## config.mk

```make
export PLATFORM = ihp-sg13g2
export DESIGN_NAME = hs_dcr_mport
export DESIGN_NICKNAME = d
export VERILOG_FILES = /design/src/rtl/hs_dcr_mport.sv
export SDC_FILE = /design/constraint.sdc
export NUM_CORES = 1
export LEC_CHECK = 0
export BUFFER_PORTS_ARGS = -buffer_cell sg13g2_buf_2
export CELL_PAD_IN_SITES_DETAIL_PLACEMENT = 0
export CELL_PAD_IN_SITES_GLOBAL_PLACEMENT = 1
export CORE_UTILIZATION = 50
export DETAILED_ROUTE_END_ITERATION = 16
export HOLD_SLACK_MARGIN = 0.06
export PLACE_DENSITY = 0.93
export SYNTH_ARGS = -nofsm -noshare
export SYNTH_HDL_FRONTEND = slang
export SYNTH_SLANG_ARGS = --single-unit
```

## constraint.sdc

```tcl
create_clock -name sys_clk -period 2.6 [get_ports sys_clk]
set_input_delay 0.78 -clock sys_clk [delete_from_list [all_inputs] [get_ports sys_clk]]
set_output_delay 0.78 -clock sys_clk [all_outputs]
set_load 0.1 [all_outputs]
```

## src/rtl/hs_dcr_mport.sv

```systemverilog
// Multi-port DCR register block for the SATA host: per-port W1C interrupt status,
// enable masks, DMA command queues with req/ack heads, and DMA completion counters.
module hs_dcr_mport #(
  parameter int C_NUM_PORTS = 2,
  parameter int C_DMA_DEPTH = 4,
  parameter int C_CNT_W     = 16
) (
  input  logic                     sys_clk,
  input  logic                     sys_rst,
  input  logic [7:0]               address,
  input  logic                     write,
  input  logic [31:0]              writedata,
  output logic [31:0]              readdata,
  output logic                     irq,
  input  logic [C_NUM_PORTS-1:0]   linkup,
  input  logic [C_NUM_PORTS-1:0]   plllock,
  input  logic [C_NUM_PORTS-1:0]   rxfifo_irq,
  input  logic [C_NUM_PORTS-1:0]   cxfifo_irq,
  output logic [C_NUM_PORTS-1:0]   dma_req,
  input  logic [C_NUM_PORTS-1:0]   dma_ack,
  output logic [32*C_NUM_PORTS-1:0] dma_address,
  output logic [16*C_NUM_PORTS-1:0] dma_length,
  output logic [4*C_NUM_PORTS-1:0]  dma_pm,
  output logic [4*C_NUM_PORTS-1:0]  dma_flags
);
  localparam int PTR_W = $clog2(C_DMA_DEPTH);
  localparam int QCNT_W = PTR_W + 1;
  localparam logic [QCNT_W-1:0] Q_FULL = QCNT_W'(C_DMA_DEPTH);

  localparam logic [3:0] OFF_STATUS = 4'd0;
  localparam logic [3:0] OFF_ISR    = 4'd1;
  localparam logic [3:0] OFF_IER    = 4'd2;
  localparam logic [3:0] OFF_ADDR   = 4'd3;
  localparam logic [3:0] OFF_CTRL   = 4'd4;
  localparam logic [3:0] OFF_DONE   = 4'd5;

  logic [2:0]         link_sync  [C_NUM_PORTS];
  logic [2:0]         pll_sync   [C_NUM_PORTS];
  logic [1:0]         isr_lo     [C_NUM_PORTS];
  logic [1:0]         isr_hi     [C_NUM_PORTS];
  logic [5:0]         ier_q      [C_NUM_PORTS];
  logic [31:0]        stage_addr [C_NUM_PORTS];
  logic [C_CNT_W-1:0] done_cnt   [C_NUM_PORTS];
  logic [PTR_W-1:0]   wr_ptr     [C_NUM_PORTS];
  logic [PTR_W-1:0]   rd_ptr     [C_NUM_PORTS];
  logic [QCNT_W-1:0]  q_cnt      [C_NUM_PORTS];
  logic [31:0]        q_addr     [C_NUM_PORTS][C_DMA_DEPTH];
  logic [23:0]        q_ctrl     [C_NUM_PORTS][C_DMA_DEPTH];

  logic [C_NUM_PORTS-1:0] port_wr, q_empty, q_full, pop, push, push_ok, pend;
  logic [5:0]             isr_view [C_NUM_PORTS];
  logic [31:0]            rd_mux;
  logic [3:0]             offset;

  assign offset = address[3:0];

  always_comb begin
    dma_address = '0;
    dma_length  = '0;
    dma_pm      = '0;
    dma_flags   = '0;
    for (int p = 0; p < C_NUM_PORTS; p++) begin
      port_wr[p] = write && (address[7:4] == 4'(p));
      q_empty[p] = (q_cnt[p] == '0);
      q_full[p]  = (q_cnt[p] == Q_FULL);
      pop[p]     = dma_ack[p] && !q_empty[p];
      push[p]    = port_wr[p] && (offset == OFF_CTRL);
      // A full queue still accepts a push when the head leaves in the same cycle
      push_ok[p] = push[p] && (!q_full[p] || pop[p]);
      isr_view[p] = {isr_hi[p], cxfifo_irq[p], rxfifo_irq[p], isr_lo[p]};
      pend[p]     = |(isr_view[p] & ier_q[p]);
      dma_req[p]  = !q_empty[p];
      dma_address[32*p +: 32] = q_addr[p][rd_ptr[p]];
      dma_length[16*p +: 16]  = q_ctrl[p][rd_ptr[p]][15:0];
      dma_pm[4*p +: 4]        = q_ctrl[p][rd_ptr[p]][19:16];
      dma_flags[4*p +: 4]     = q_ctrl[p][rd_ptr[p]][23:20];
    end
  end

  always_comb begin
    rd_mux = '0;
    if (address == 8'hFF) begin
      for (int p = 0; p < C_NUM_PORTS; p++) rd_mux[p] = pend[p];
    end else begin
      for (int p = 0; p < C_NUM_PORTS; p++) begin
        if (address[7:4] == 4'(p)) begin
          case (offset)
            OFF_STATUS: begin
              rd_mux[0]     = link_sync[p][1];
              rd_mux[1]     = pll_sync[p][1];
              rd_mux[2]     = rxfifo_irq[p];
              rd_mux[3]     = cxfifo_irq[p];
              rd_mux[8]     = q_empty[p];
              rd_mux[9]     = q_full[p];
              rd_mux[15:12] = 4'(q_cnt[p]);
            end
            OFF_ISR:  rd_mux = {26'b0, isr_view[p]};
            OFF_IER:  rd_mux = {26'b0, ier_q[p]};
            OFF_ADDR: rd_mux = stage_addr[p];
            OFF_DONE: rd_mux = 32'(done_cnt[p]);
            default:  rd_mux = '0;
          endcase
        end
      end
    end
  end

  always_ff @(posedge sys_clk) begin
    if (sys_rst) begin
      readdata <= '0;
      irq      <= 1'b0;
      for (int p = 0; p < C_NUM_PORTS; p++) begin
        link_sync[p]  <= '0;
        pll_sync[p]   <= '0;
        isr_lo[p]     <= '0;
        isr_hi[p]     <= '0;
        ier_q[p]      <= '0;
        stage_addr[p] <= '0;
        done_cnt[p]   <= '0;
        wr_ptr[p]     <= '0;
        rd_ptr[p]     <= '0;
        q_cnt[p]      <= '0;
        for (int e = 0; e < C_DMA_DEPTH; e++) begin
          q_addr[p][e] <= '0;
          q_ctrl[p][e] <= '0;
        end
      end
    end else begin
      readdata <= rd_mux;
      irq      <= |pend;
      for (int p = 0; p < C_NUM_PORTS; p++) begin
        link_sync[p] <= {link_sync[p][1:0], linkup[p]};
        pll_sync[p]  <= {pll_sync[p][1:0], plllock[p]};
        // Hardware set is OR-ed in after the W1C mask so a coincident set survives
        isr_lo[p] <= (isr_lo[p] & ~((port_wr[p] && offset == OFF_ISR) ? writedata[1:0] : 2'b00))
                   | {pll_sync[p][1] ^ pll_sync[p][2], link_sync[p][1] ^ link_sync[p][2]};
        isr_hi[p] <= (isr_hi[p] & ~((port_wr[p] && offset == OFF_ISR) ? writedata[5:4] : 2'b00))
                   | {push[p] && !push_ok[p], pop[p]};
        if (port_wr[p] && offset == OFF_IER)  ier_q[p]      <= writedata[5:0];
        if (port_wr[p] && offset == OFF_ADDR) stage_addr[p] <= writedata;
        if (push_ok[p]) begin
          q_addr[p][wr_ptr[p]] <= stage_addr[p];
          q_ctrl[p][wr_ptr[p]] <= writedata[23:0];
          wr_ptr[p]            <= wr_ptr[p] + PTR_W'(1);
        end
        if (pop[p]) rd_ptr[p] <= rd_ptr[p] + PTR_W'(1);
        q_cnt[p] <= q_cnt[p] + QCNT_W'(push_ok[p]) - QCNT_W'(pop[p]);
        if (port_wr[p] && offset == OFF_DONE)
          done_cnt[p] <= pop[p] ? C_CNT_W'(1) : '0;
        else if (pop[p])
          done_cnt[p] <= done_cnt[p] + C_CNT_W'(1);
      end
    end
  end
endmodule

```

## ihp-sg13g2_excerpts/config.mk

```make
# Excerpt of ihp-sg13g2/config.mk
# A value set with ?= is a default, which the design's own settings replace.
export DONT_USE_CELLS += \
sg13g2_lgcp_1 \
sg13g2_sighold \
sg13g2_slgcp_1 \
sg13g2_dfrbp_2
export CORE_MARGIN ?= 17.5
export PLACE_DENSITY ?= 0.65
export MIN_ROUTING_LAYER    ?= Metal2
export MAX_ROUTING_LAYER    ?= Metal5
```

## ihp-sg13g2_excerpts/tech.lef

```lef
# Excerpt of ihp-sg13g2/lef/sg13g2_tech.lef
LAYER Metal1
  TYPE ROUTING ;
  DIRECTION HORIZONTAL ;
  PITCH 0.42 ;
  WIDTH 0.16 ;
END Metal1
LAYER Metal2
  TYPE ROUTING ;
  DIRECTION VERTICAL ;
  PITCH 0.48 ;
  WIDTH 0.20 ;
END Metal2
LAYER Metal3
  TYPE ROUTING ;
  DIRECTION HORIZONTAL ;
  PITCH 0.42 ;
  WIDTH 0.20 ;
END Metal3
LAYER Metal4
  TYPE ROUTING ;
  DIRECTION VERTICAL ;
  PITCH 0.48 ;
  WIDTH 0.20 ;
END Metal4
LAYER Metal5
  TYPE ROUTING ;
  DIRECTION HORIZONTAL ;
  PITCH 0.42 ;
  WIDTH 0.20 ;
END Metal5
# Excerpt of ihp-sg13g2/lef/sg13g2_stdcell.lef
SITE CoreSite
  CLASS CORE ;
  SIZE 0.48 BY 3.78 ;
END CoreSite
```

## ihp-sg13g2_excerpts/setRC.tcl

```tcl
# Excerpt of ihp-sg13g2/setRC.tcl
# kohm/um and pF/um, for estimates until the routed wires are extracted.
set_layer_rc -layer Metal2 -resistance 2.53519E-03 -capacitance 1.69121E-04
set_layer_rc -layer Metal3 -resistance 1.54329E-03 -capacitance 1.82832E-04
set_layer_rc -layer Metal4 -resistance 6.31424E-04 -capacitance 1.66454E-04
set_layer_rc -layer Metal5 -resistance 6.84051E-04 -capacitance 8.57431E-05
set_wire_rc -signal -resistance 2.07259E-03 -capacitance 1.73072E-04
set_wire_rc -clock -resistance 2.48603E-03 -capacitance 1.44812E-04
```

## ihp-sg13g2_excerpts/cells.lib

```liberty
/* Excerpt of the cell library that the flow read, with its values unchanged. It holds, for a
   selection of cell families, the type with the most instances after synthesis of run 1. Some cells
   of the worst setup path after layout of run 1 are included. Delay tables are given for some arcs
   of that path. Where several tables fit an arc's edges, the slowest sets its delay; tables that
   set no delay on this path are left out. Everything else is left out. */
/* ihp-sg13g2/lib/sg13g2_stdcell_typ_1p20V_25C.lib */
library (sg13g2_stdcell_typ_1p20V_25C) {
  delay_model : table_lookup;
  capacitive_load_unit (1,pf);
  leakage_power_unit : "1pW";
  time_unit : "1ns";
  voltage_unit : "1V";
  nom_temperature : 25;
  nom_voltage : 1.2;
  operating_conditions (sg13g2_stdcell_typ_1p20V_25C) {
    process : 1;
    temperature : 25;
    voltage : 1.2;
  }
  lu_table_template (TIMING_DELAY_7x7ds1) {
    variable_1 : input_net_transition;
    variable_2 : total_output_net_capacitance;
  }
  cell (sg13g2_buf_2) {
    area : 9.072;
    pin (X) {
      direction : "output";
      function : "A";
      timing () {
        related_pin : "A";
        timing_sense : positive_unate;
        timing_type : combinational;
        cell_fall (TIMING_DELAY_7x7ds1) {
          index_1 ("0.0186, 0.0966, 0.174, 0.3294, 0.6408, 1.263, 2.5074");
          index_2 ("0.001, 0.0468, 0.078, 0.1296, 0.216, 0.36, 0.6");
          values ( \
            "0.0610477, 0.122568, 0.157706, 0.215185, 0.311077, 0.470558, 0.736255", \
            "0.0973287, 0.160149, 0.195372, 0.252816, 0.348678, 0.508213, 0.773823", \
            "0.121182, 0.185907, 0.221283, 0.278717, 0.374545, 0.533945, 0.799671", \
            "0.154834, 0.224317, 0.259635, 0.317004, 0.4127, 0.572011, 0.837483", \
            "0.200369, 0.278554, 0.314848, 0.371552, 0.466412, 0.625818, 0.890958", \
            "0.25536, 0.348347, 0.386094, 0.442896, 0.537948, 0.696205, 0.961124", \
            "0.323575, 0.436744, 0.478766, 0.539276, 0.635419, 0.794093, 1.05872" \
          );
        }
      }
    }
    pin (A) {
      direction : "input";
      capacitance : 0.00261926;
    }
  }
  cell (sg13g2_dfrbpq_1) {
    area : 48.9888;
    cell_leakage_power : 510.516;
    pin (Q) {
      direction : "output";
      function : "IQ";
      timing () {
        related_pin : "CLK";
        timing_sense : non_unate;
        timing_type : rising_edge;
        cell_rise (TIMING_DELAY_7x7ds1) {
          index_1 ("0.0186, 0.0966, 0.174, 0.3294, 0.6408, 1.263, 2.5074");
          index_2 ("0.001, 0.0234, 0.039, 0.0648, 0.108, 0.18, 0.3");
          values ( \
            "0.156312, 0.221556, 0.264872, 0.336742, 0.456284, 0.655461, 0.98727", \
            "0.193883, 0.259702, 0.303134, 0.374646, 0.494267, 0.693571, 1.02603", \
            "0.219552, 0.28525, 0.328671, 0.400172, 0.519756, 0.718981, 1.05283", \
            "0.258003, 0.323679, 0.367198, 0.438686, 0.558207, 0.75734, 1.0894", \
            "0.313349, 0.378983, 0.422406, 0.494019, 0.613563, 0.812697, 1.14462", \
            "0.389671, 0.455303, 0.498808, 0.570266, 0.689911, 0.889149, 1.22102", \
            "0.492522, 0.55849, 0.601935, 0.673454, 0.793027, 0.992345, 1.32417" \
          );
        }
      }
    }
    pin (CLK) {
      direction : "input";
      capacitance : 0.00276968;
    }
    pin (D) {
      direction : "input";
      capacitance : 0.00141962;
    }
    pin (RESET_B) {
      direction : "input";
      capacitance : 0.00508666;
    }
    ff (IQ,IQN) {
      clear : "RESET_B'";
      clocked_on : "CLK";
      next_state : "D";
    }
  }
  cell (sg13g2_mux4_1) {
    area : 38.1024;
    pin (X) {
      direction : "output";
      function : "(A0*(!S0*!S1))+(A1*(S0*!S1))+(A2*(!S0*S1))+(A3*(S0*S1))";
      timing () {
        related_pin : "S0";
        timing_sense : negative_unate;
        timing_type : combinational;
        when : "(A2 * !A3 * S1)";
        cell_fall (TIMING_DELAY_7x7ds1) {
          index_1 ("0.0186, 0.0966, 0.174, 0.3294, 0.6408, 1.263, 2.5074");
          index_2 ("0.001, 0.0234, 0.039, 0.0648, 0.108, 0.18, 0.3");
          values ( \
            "0.194835, 0.275779, 0.316005, 0.376246, 0.473544, 0.633285, 0.898353", \
            "0.234428, 0.315231, 0.355565, 0.416041, 0.513167, 0.672991, 0.938279", \
            "0.259685, 0.3404, 0.380296, 0.440952, 0.538142, 0.697789, 0.963171", \
            "0.296848, 0.377372, 0.417106, 0.477745, 0.574825, 0.734406, 0.999884", \
            "0.352369, 0.433161, 0.472763, 0.533236, 0.630368, 0.789764, 1.05485", \
            "0.432988, 0.514317, 0.554269, 0.61458, 0.711835, 0.871289, 1.13639", \
            "0.545097, 0.628162, 0.66899, 0.729649, 0.827378, 0.987331, 1.25271" \
          );
        }
      }
    }
    pin (A0) {
      direction : "input";
      capacitance : 0.0027824;
    }
    pin (A1) {
      direction : "input";
      capacitance : 0.00275974;
    }
    pin (A2) {
      direction : "input";
      capacitance : 0.00278105;
    }
    pin (A3) {
      direction : "input";
      capacitance : 0.00284281;
    }
    pin (S0) {
      direction : "input";
      capacitance : 0.00824878;
    }
    pin (S1) {
      direction : "input";
      capacitance : 0.00501805;
    }
  }
  cell (sg13g2_nand2_1) {
    area : 7.2576;
    cell_leakage_power : 81.2456;
    pin (Y) {
      direction : "output";
      function : "!(A*B)";
    }
    pin (A) {
      direction : "input";
      capacitance : 0.00288593;
    }
    pin (B) {
      direction : "input";
      capacitance : 0.00297812;
    }
  }
  cell (sg13g2_o21ai_1) {
    area : 9.072;
    cell_leakage_power : 126.64;
    pin (Y) {
      direction : "output";
      function : "!((A1+A2)*B1)";
    }
    pin (A1) {
      direction : "input";
      capacitance : 0.00337155;
    }
    pin (A2) {
      direction : "input";
      capacitance : 0.0033406;
    }
    pin (B1) {
      direction : "input";
      capacitance : 0.00320963;
    }
  }
}
```

# The excerpt's cells in the synthesized netlist of run 1
[synth_cell_usage] cell="nand2_1" n=1024 total_area_um2=7431.8
[synth_cell_usage] cell="dfrbpq_1" n=623 total_area_um2=30520.0
[synth_cell_usage] cell="o21ai_1" n=543 total_area_um2=4926.1
[synth_cell_usage] cell="mux4_1" n=112 total_area_um2=4267.5
[synth_cell_usage] cell="buf_2" n=103 total_area_um2=934.4
[synth_cell_usage] cell="types not in the excerpt (30)" n=736 total_area_um2=7491.1
[synth_cell_usage] cell="all cells" n=3141 total_area_um2=55570.9

# Worst setup path after layout of run 1, arc by arc
# Extracted parasitics: loads include the wires, and delays are computed at the effective capacitance, not at the whole load.
[layout_path_start] path_type="register -> output" launch_clock_arrival_ns=0.3303
[layout_arcs] cell="dfrbpq_1" pins="CLK->Q" edge_in_out="rise->rise" wire_delay_in_ns=0.0000 input_transition_ns=0.0245 load_cap_pF=0.0092 cell_delay_ns=0.1830
[layout_arcs] cell="buf_2" pins="A->X" edge_in_out="rise->rise" wire_delay_in_ns=0.0001 input_transition_ns=0.0471 load_cap_pF=0.0916 cell_delay_ns=0.1988
[layout_arcs] cell="buf_2" pins="A->X" edge_in_out="rise->rise" wire_delay_in_ns=0.0072 input_transition_ns=0.1929 load_cap_pF=0.1028 cell_delay_ns=0.2721
[layout_arcs] cell="mux4_1" pins="S0->X" edge_in_out="rise->fall" wire_delay_in_ns=0.0025 input_transition_ns=0.2150 load_cap_pF=0.0288 cell_delay_ns=0.3634
[layout_arcs] cell="buf_2" pins="A->X" edge_in_out="fall->fall" wire_delay_in_ns=0.0012 input_transition_ns=0.1153 load_cap_pF=0.1028 cell_delay_ns=0.2281
[layout_capture] arrival_ns=1.5882 required_ns=1.8200 setup_slack_ns=0.2318

==> impl_metrics.env, run 1 <==
export IMPL_drt_total_wl_um=119300
export IMPL_cts_made_buffers=95
export IMPL_grt_pass1_wl_um=178100
export IMPL_critPathLaunchType="flip-flop"
export IMPL_grt_start_max_net_pins=17
export IMPL_r2r_worst_path_cells=8
export IMPL_synth_seq_area_share_pct=54.92
export IMPL_cts_setup_buffers=0
export IMPL_final_max_slew_viol_count=0
export IMPL_period_share_pct=91.08
export IMPL_pin_count=200
export IMPL_crit_slowest_cell="mux4_1"
export IMPL_cts_root_buf="buf_16"
export IMPL_grt_setup_unrepaired="no"
export IMPL_crit_chain="buf_2, buf_2, mux4_1, buf_2"
export IMPL_clkSinkCount=623
export IMPL_final_cell_mix="nand2_1 (1024), tiehi (623), dfrbpq_1 (622)"
export IMPL_cp_num_cells=4
export IMPL_insertion_delay_ns=0.35
export IMPL_cp_common_cell="buf_2"
export IMPL_p_leak_uw=3.064
export IMPL_timing_fmax_mhz=422.3
export IMPL_die_w_um=368.4
export IMPL_synth_area_mm2=0.05557
export IMPL_end_kind="output pin"
export IMPL_htree_num_levels=4
export IMPL_row_count=87
export IMPL_path_max_fanout=8
export IMPL_core_area_mm2=0.1096
export IMPL_metal3WireLength_um=51510
export IMPL_die_h_um=368.4
export IMPL_diodes=0
export IMPL_clk_pin_slew_ns=0.02
export IMPL_ys_warn_count=1
export IMPL_power_density_mw_per_mm2=326.4
export IMPL_syn_inst=3141
export IMPL_grt_antenna_before_repair=0
export IMPL_finClkSkew_ns=0.02150
export IMPL_grt_pass1_vias=24280
export IMPL_maxCapViolCount=0
export IMPL_fin_area_mm2=0.06649
export IMPL_wire_per_inst_um=29.12
export IMPL_fin_setup_tns_ns=0
export IMPL_tap_cells=0
export IMPL_dr_wl_metal4_um=5047
export IMPL_placed_area_mm2=0.06209
export IMPL_hold_class="reg2reg"
export IMPL_nets=4149
export IMPL_clockBufferDepth=3
export IMPL_p_total_uw=21710
export IMPL_layout_commonest_cell="nand2_1"
export IMPL_drt_iter0_markers=1523
export IMPL_wl_metal2_um=62730
export IMPL_antenna_left=0
export IMPL_drc=0
export IMPL_peakVddDrop_mv=16.76
export IMPL_critPathMaxStageDelay_ns=0.36
export IMPL_syn_avg_cell_area_um2=17.69
export IMPL_avgViaCountPerCell=5.867
export IMPL_utilization_pct=60.70
export IMPL_cts_tree="done"
export IMPL_vias=24040
export IMPL_hold_depth=1
export IMPL_area_growth_pct=19.65
export IMPL_portBuffers=199
export IMPL_slew_headroom_pct=80.12
export IMPL_drive_above_1_share_pct=10.32
export IMPL_rr_startpoint="q_cnt[0][2]"
export IMPL_crit_family="buffers and inverters"
export IMPL_startpoint="rd_ptr[0][0]"
export IMPL_hold_viol_final=0
export IMPL_dpl_hpwl_um=92060
export IMPL_finalNonFillerCells=4097
export IMPL_status="complete, but fails checks"
export IMPL_cp_data_required_time_ns=1.82
export IMPL_gp_routability_congestion=0.5328
export IMPL_grt_use_total_pct=11.22
export IMPL_finalSetupViolCount=0
export IMPL_layout_min_cycle_time_ns=2.368
export IMPL_cp_num_buf_inv=3
export IMPL_first_pass_iters=5
export IMPL_initial_core_util_pct=50.73
export IMPL_dieArea_mm2=0.1357
export IMPL_worst_slew_pin_slew_ns=0.4985
export IMPL_ys_ff_latch=623
export IMPL_crit_arrival_ns=1.59
export IMPL_violations="max-fanout violations"
export IMPL_critPathKind="reg2out"
export IMPL_globalRouteOverflowTotal=0
export IMPL_place_inst=3999
export IMPL_drv_fanout=1
export IMPL_holdCritStartpoint="link_sync[0][3]"
export IMPL_yosysUniqueCellTypes=35
==> final timing paths <==
kind,endpoint,slack (ns)
max,dma_address[20],0.23
min,link_sync[0][4],0.26
max reg2reg,q_addr[0][36],1.01
min reg2reg,link_sync[0][4],0.26
==> Yosys cell counts <==
master	instances	area [µm²]
a21o_1	5	63.50
a21oi_1	35	317.5
a221oi_1	2	29.03
a22oi_1	63	683.5
and2_1	26	235.9
and3_1	6	76.20
and4_1	3	43.55
buf_1	220	1597
buf_2	103	934.4
buf_4	36	522.5
buf_8	30	707.6
dfrbpq_1	623	30520
inv_1	17	92.53
inv_2	2	14.52
mux2_1	20	362.9
mux4_1	112	4267
nand2_1	1024	7432
nand2b_1	18	163.3
nand3_1	37	335.7
nand3b_1	4	50.80
nand4_1	17	185.1
nor2_1	83	602.4
nor2_2	2	21.77
nor2b_1	16	145.2
nor3_1	18	163.3
nor3_2	7	114.3
nor4_1	15	163.3
nor4_2	5	108.9
o21ai_1	543	4926
or2_1	1	9.072
or3_1	4	50.80
or4_1	1	14.52
tiehi	1	7.258
xnor2_1	12	174.2
xor2_1	30	435.5
==> final cells by class <==
type	count	area, µm²
flip-flops and latches	623	30520
multi-input cells	2109	21180
clock inverters	1	5.443
clock buffers	97	4400
repair buffers	625	5761
inverters	19	107.1
tie cells	623	4521
fillers	5553	43060
==> repair_timing <==
item | 4_1_cts | 5_1_grt
setup endpoints to repair | 0 | 2
resized for setup | 0 | 1
hold buffers | 0 | 0
==> sequential cells by signal, summed over array words and instances, names as in the netlist, 6 cells and up <==
register and cells:
q_cnt 6, ier_q 12, pll_sync 6, q_addr 256, link_sync 6, stage_addr 64, done_cnt 32, readdata 32
q_ctrl 192
==> kinds of logic after synthesis <==
kind of cell	count (synthesis)	share of synthesized area (%)
compound gates	648	10.83
buf+inv	408	6.961
mux	132	8.332
other cells	1	0.01306
simple gates	1287	17.84
flops	623	54.92
xor+xnor	42	1.097
==> report_power, final <==
part	total (µW)	internal [µW]	switching, µW
Sequential	13000	13000	7.26
Clock	8280	5420	2860
Combinational	416	83.8	332
==> metal layers <==
metal | GRT usage, % | part of all wire, %
Metal2 | 27.96 | 53
Metal3 | 17.57 | 43
Metal4 | 0.3867 | 4.2
Metal5 | 0 | 0.0075
==> per-stage QoR <==
| step | setup slack (ns) | hold WS, ns |
|---|---|---|
| 2_1_floorplan | 0.6207 | 0.2464 |
| 3_3_place_gp | 0.1886 | 0.2497 |
| 3_5_place_dp | 0.1857 | 0.2492 |
| 4_1_cts | 0.05166 | 0.2569 |
| 5_1_grt | 0.1106 | 0.2642 |
| 6_report | 0.2319 | 0.2572 |
(Power assumes the default switching activity.)
==> inputs of run 2 (changes only) <==
ABC_AREA = 1   (was not set)
HOLD_SLACK_MARGIN = 0.08   (was 0.06)
PLACE_DENSITY = 0.95   (was 0.93)
==> run 2 against run 1 <==
The run still ends with max-fanout violations unresolved. Critical path depth rose by 3. Routed wire length increased by 0.42%. First-iteration DRC count is 3.7% lower. Sequential share of layout area grew 0.17 points. Hold slack got worse by 0.00087 ns. Clock-buffer cell count stayed put. Via count up 2.0%. Sequential power about the same. Utilization up 4.5 points. Critical path type unchanged. Largest power group unchanged.
==> impl_metrics.env, run 2 <==
export IMPL_grt_start_max_net_pins=17
export IMPL_pin_count=200
export IMPL_p_leak_uw=2.693
export IMPL_placed_area_mm2=0.06176
export IMPL_power_frac_seq_pct=59.9
export IMPL_top_regs="q_addr x256, q_ctrl x192, stage_addr x64"
export IMPL_power_density_mw_per_mm2=327.6
export IMPL_p_switching_uw=3198
export IMPL_die_h_um=355.7
export IMPL_yosys_most_used_dff="dfrbpq_1"
export IMPL_hold_end="link_sync[0][4]"
export IMPL_diodes=0
export IMPL_layout_min_cycle_time_ns=2.451
export IMPL_ctsHoldBuffers=0
export IMPL_synth_commonest_cells="nand2_1 (802), dfrbpq_1 (623), o21ai_1 (569)"
export IMPL_row_count=84
export IMPL_reg2reg_setup_slack_ns=0.89
export IMPL_fin_area_mm2=0.06626
export IMPL_netlist_area_leader_share_pct=59.36
export IMPL_final_cell_mix="nand2_1 (802), tiehi (623), dfrbpq_1 (621)"
export IMPL_area_growth_pct=28.84
export IMPL_worst_slew_pin_slew_ns=0.3713
export IMPL_synth_area_mm2=0.05142
export IMPL_nets=4210
export IMPL_drt_iter0_markers=1467
export IMPL_cts_root_buf="buf_16"
export IMPL_syn_inst=3124
export IMPL_critPathKind="reg2out"
export IMPL_drv_fanout=1
export IMPL_ys_warn_count=1
export IMPL_avgViaCountPerCell=5.899
export IMPL_crit_slowest_cell="dfrbpq_2"
export IMPL_synth_seq_area_share_pct=59.36
export IMPL_period_share_pct=94.28
export IMPL_end_kind="output pin"
export IMPL_portBuffers=199
export IMPL_power_frac_comb_pct=2.0
export IMPL_drc=0
export IMPL_gp_routability_congestion=0.5475
export IMPL_timing_fmax_mhz=407.9
export IMPL_finalNonFillerCells=4158
export IMPL_violations="max-fanout violations"
export IMPL_swShare_pct=14.74
export IMPL_hold_viol_final=0
export IMPL_critPathLaunchType="flip-flop"
export IMPL_yosysMostFrequentCell="nand2_1"
export IMPL_finalSetupViolCount=0
export IMPL_internal_power_uw=18500
export IMPL_drt_total_wl_um=119800
export IMPL_htree_num_levels=4
export IMPL_peakVddDrop_mv=14.51
export IMPL_cts_made_buffers=95
export IMPL_yosys_area_top_type="dfrbpq_1"
export IMPL_cp_num_buf_inv=5
export IMPL_wire_per_inst_um=28.81
export IMPL_yosysUniqueCellTypes=29
export IMPL_place_inst=4060
export IMPL_syn_avg_cell_area_um2=16.46
export IMPL_grt_pass1_wl_um=179800
export IMPL_largest_register_ffs=256
export IMPL_dieArea_mm2=0.1265
export IMPL_rr_startpoint="done_cnt[1][1]"
export IMPL_largest_register="q_addr"
export IMPL_holdCritStartpoint="link_sync[0][3]"
export IMPL_die_w_um=355.7
export IMPL_slew_headroom_pct=85.19
export IMPL_clk_pin_slew_ns=0.02
export IMPL_cp_common_cell="buf_1"
export IMPL_core_area_mm2=0.1017
export IMPL_grt_setup_unrepaired="no"
export IMPL_insertion_delay_ns=0.35
export IMPL_crit_arrival_ns=1.67
export IMPL_tap_cells=0
export IMPL_cts_setup_buffers=0
export IMPL_maxCapViolCount=0
export IMPL_path_max_fanout=8
export IMPL_cp_data_required_time_ns=1.82
export IMPL_dpl_hpwl_um=92210
export IMPL_crit_chain="inv_1, buf_4, buf_1, buf_1, nand2_1, a22oi_1, buf_16"
export IMPL_fin_setup_tns_ns=0
export IMPL_hold_class="reg2reg"
export IMPL_antenna_left=0
export IMPL_initial_core_util_pct=50.59
export IMPL_drive_above_1_share_pct=9.548
export IMPL_layout_commonest_cell="nand2_1"
export IMPL_grt_antenna_before_repair=0
export IMPL_finClkSkew_ns=0.03658
export IMPL_first_pass_iters=5
export IMPL_status="complete, but fails checks"
export IMPL_crit_family="buffers and inverters"
export IMPL_synth_area_leaders="dfrbpq_1 (59%), nand2_1 (11%), o21ai_1 (10%)"
export IMPL_regToRegEndpoint="done_cnt[1][15]"
export IMPL_r2r_worst_path_cells=10
export IMPL_vias=24530
export IMPL_clockBufferDepth=3
export IMPL_cts_tree="done"
export IMPL_ys_ff_latch=623
export IMPL_final_max_slew_viol_count=0
export IMPL_grt_pass1_vias=24780
export IMPL_critPathMaxStageDelay_ns=0.24
export IMPL_power_frac_clock_pct=38.0
export IMPL_globalRouteOverflowTotal=0
export IMPL_grt_use_total_pct=12.20
export IMPL_clkSinkCount=623
export IMPL_hold_depth=1
-- run 2: cell count changes after synthesis, moves of 23 or more --
cell	change
a21oi_1	+230
nand2_1	-222
inv_1	+147
mux4_1	-112
a22oi_1	+108
buf_1	-73
nand3_1	+71
xor2_1	-30
buf_8	-27
o21ai_1	+26
nor2_1	-23
-- run 2: power groups by stage --
stage,Sequential [µW],Clock [µW],Combinational [µW]
2_1_floorplan,13100,0,255
3_3_place_gp,13100,0,408
3_5_place_dp,13100,0,410
5_1_grt,13000,8620,486
4_1_cts,13000,8270,413
6_report,13000,8250,438
-- run 2: how the worst max path moves through the flow --
stage	startpoint	end	slack, ns	depth (start not counted)
after floorplan	rd_ptr[0][0]	dma_address[30]	0.50	6
after global placement	address[2]	q_addr[1][117]	0.23	12
after detailed placement	address[2]	q_addr[1][126]	0.14	12
after CTS	rd_ptr[0][2]	dma_address[57]	0.03	6
after global routing	rd_ptr[0][0]	dma_length[13]	0.007	7
final	rd_ptr[0][0]	dma_pm[2]	0.15	7
-- run 2: what timing repair did --
| action | in CTS | in global routing |
|---|---|---|
| pin swaps | 3 | 7 |
| setup endpoints to repair | 35 | 37 |
| gates cloned | 0 | 0 |
| resized for setup | 7 | 20 |
-- run 2: layer usage --
layer   global-route usage (%)  wire, µm
Metal2                   27.88     56820
Metal3                   21.04     57110
Metal4                  0.3307      5294
Metal5                  0.1243       567
-- run 2: cell type report --
cell class	count	area [µm²]
Inverter	169	939.9
Timing Repair Buffer	573	8170
Clock buffer	97	4400
Tie cell	623	4521
Sequential cell	623	30520
Fill cell	4866	35400
Multi-Input combinational cell	2072	17700
Clock inverter	1	5.443
-- run 2: cell families after synthesis --
group / count (synthesis) / synth area share (%)
and+or+nand+nor: 1057 / 15.81
AOI/OAI and AO/OA: 1011 / 18.48
DFF: 623 / 59.36
buffers and inverters: 428 / 6.225
xor gates and xnor gates: 4 / 0.1129
other: 1 / 0.01412
-- run 2: stage by stage --
| step | power (µW) | setup slack (ns) | utilization, % | hold WS, ns |
|---|---|---|---|---|
| finish | 21700 | 0.1486 | 65.18 | 0.2563 |
| global route | 22110 | 0.006617 | 65.18 | 0.2608 |
| global placement | 13520 | 0.2257 | 60.72 | 0.2481 |
| floorplan | 13370 | 0.5005 | - | 0.2464 |
| detailed placement | 13520 | 0.1381 | 60.75 | 0.2499 |
| CTS | 21690 | 0.03113 | 65.10 | 0.2565 |
==> inputs of run 3 (changes only) <==
ABC_AREA = not set   (was 1)
PLACE_DENSITY = 0.93   (was 0.95)
REMOVE_ABC_BUFFERS = 1   (was not set)
==> run 3 against run 2 <==
The run still ends with max-fanout violations unresolved. Clock-buffer cell count unchanged. Critical path depth decreased by 3. Non-clock buffer count increased by 51. Clock power about the same. First-iteration DRC count decreased by 14%. Sequential cell count unchanged. Sequential share of layout area decreased by 0.59 points. Sequential power about the same. Fmax increased by 1.0%. Worst setup slack improved by 0.025 ns. Register-to-register slack got worse by 0.04 ns. Final area increased by 1.3%. Largest power group unchanged.
==> impl_metrics.env, run 3 (synthesized netlist as in run 1, its figures left out) <==
export IMPL_violations="max-fanout violations"
export IMPL_largest_register_ffs=256
export IMPL_drt_iter0_markers=1268
export IMPL_clkSinkCount=623
export IMPL_row_count=87
export IMPL_crit_arrival_ns=1.65
export IMPL_place_ws_ns=0.08588
export IMPL_period_share_pct=93.32
export IMPL_p_switching_uw=3161
export IMPL_finClkSkew_ns=0.01018
export IMPL_wire_per_inst_um=28.33
export IMPL_clk_pin_slew_ns=0.02
export IMPL_dpl_hpwl_um=87910
export IMPL_cts_made_buffers=95
export IMPL_drt_total_wl_um=116000
export IMPL_grt_antenna_before_repair=1
export IMPL_timing_fmax_mhz=412.2
export IMPL_core_area_mm2=0.1096
export IMPL_htree_num_levels=4
export IMPL_drive_above_1_share_pct=9.863
export IMPL_cts_resized_gates=0
export IMPL_maxCapViolCount=0
export IMPL_finalSetupViolCount=0
export IMPL_internal_power_uw=18510
export IMPL_clockBufferDepth=3
export IMPL_drc=0
export IMPL_p_leak_uw=3.044
export IMPL_dieArea_mm2=0.1357
export IMPL_initial_core_util_pct=50.73
export IMPL_grt_pass1_wl_um=175800
export IMPL_largest_register="q_addr"
export IMPL_ctsHoldBuffers=0
export IMPL_layout_min_cycle_time_ns=2.426
export IMPL_power_frac_comb_pct=1.9
export IMPL_portBuffers=199
export IMPL_swShare_pct=14.59
export IMPL_status="complete, but fails checks"
export IMPL_power_frac_seq_pct=60.0
export IMPL_hold_class="reg2reg"
export IMPL_hold_viol_final=0
export IMPL_avgViaCountPerCell=5.772
export IMPL_cts_tree="done"
export IMPL_worst_slew_pin_slew_ns=0.5342
export IMPL_nets=4148
export IMPL_hold_depth=1
export IMPL_cp_data_required_time_ns=1.82
export IMPL_globalRouteOverflowTotal=0
export IMPL_first_pass_iters=5
export IMPL_fin_area_mm2=0.06711
export IMPL_grt_start_max_net_pins=17
export IMPL_insertion_delay_ns=0.34
export IMPL_grt_setup_unrepaired="no"
export IMPL_critPathLaunchType="flip-flop"
export IMPL_power_frac_clock_pct=38.1
export IMPL_grt_pass1_vias=24340
export IMPL_top_regs="q_addr x256, q_ctrl x192, stage_addr x64"
export IMPL_area_growth_pct=20.75
export IMPL_power_density_mw_per_mm2=322.9
export IMPL_diodes=0
export IMPL_final_cell_mix="nand2_1 (1024), dfrbpq_1 (623), tiehi (623)"
export IMPL_peakVddDrop_mv=25.35
export IMPL_die_w_um=368.4
export IMPL_layout_commonest_cell="nand2_1"
export IMPL_critPathKind="reg2out"
export IMPL_placed_area_mm2=0.06270
export IMPL_antenna_left=0
export IMPL_end_kind="output pin"
export IMPL_path_max_fanout=8
export IMPL_gp_routability_congestion=0.5191
export IMPL_fin_ws_ns=0.1737
export IMPL_r2r_worst_path_cells=8
export IMPL_die_h_um=368.4
export IMPL_pin_count=200
export IMPL_drv_fanout=1
export IMPL_tap_cells=0
export IMPL_vias=23640
export IMPL_grt_use_total_pct=10.97
export IMPL_final_max_slew_viol_count=0
export IMPL_slew_headroom_pct=78.69
export IMPL_cts_root_buf="buf_16"
export IMPL_cts_setup_buffers=0
## run 3: cell count changes in the layout (fill, tap and decap cells not counted), sizes merged, moves of 11 or more
cell	delta
nand2	+214
and2	+20
nand3	-71
nand4	+11
xor2	+30
nor4	+18
a21oi	-230
mux2	+20
nor2	+13
mux4	+112
buf	+51
o21ai	-26
a22oi	-108
inv	-150
## run 3: critical path: stages (launching register included)
cell,delay [ns]
dfrbpq_1,0.34
buf_8,0.18
buf_2,0.25
mux4_1,0.32
buf_2,0.21
## run 3: power groups by stage
stage	clock (µW)	combinational, µW	sequential (µW)
2_1_floorplan	0	193	13100
3_3_place_gp	0	387	13100
3_5_place_dp	0	388	13100
4_1_cts	8290	390	13000
5_1_grt	8640	461	13000
6_report	8250	412	13000
## run 3: through the flow
step | utilization [%] | hold slack (ns) | total power, µW | setup TNS, ns | std cells
2_1_floorplan | - | 0.2432 | 13310 | -3181.79 | 3374
3_3_place_gp | 57.23 | 0.2491 | 13500 | 0 | 3997
3_5_place_dp | 57.24 | 0.2535 | 13500 | 0 | 3998
4_1_cts | 61.26 | 0.2605 | 21690 | 0 | 4096
5_1_grt | 61.26 | 0.2665 | 22100 | 0 | 4096
6_report | 61.26 | 0.2593 | 21670 | 0 | 4096
## run 3: area by class of cell
type | count | area (µm²)
Fill cell | 5511 | 42440
Sequential cell | 623 | 30520
Multi-Input combinational cell | 2109 | 21180
Timing Repair Buffer | 624 | 6376
Tie cell | 623 | 4521
Clock buffer | 97 | 4400
Inverter | 19 | 107.1
Clock inverter | 1 | 5.443
## run 3: path summary, 6_finish.rpt
check,from,endpoint,slack [ns]
min reg2reg,link_sync[0][0],link_sync[0][1],0.26
max reg2reg,q_cnt[0][0],q_addr[0][123],0.85
max,rd_ptr[0][2],dma_address[57],0.17
min,link_sync[0][0],link_sync[0][1],0.26
## run 3: routing by layer
layer   part of all wire, %  track usage [%]  wire [µm]  up-vias
Metal5                0.074                0         86        -
Metal4                  2.6           0.1392       3030       12
Metal3                   46            18.25      53770      465
Metal2                   51            26.22      59150    10780
Metal1                    -                -          -    12390
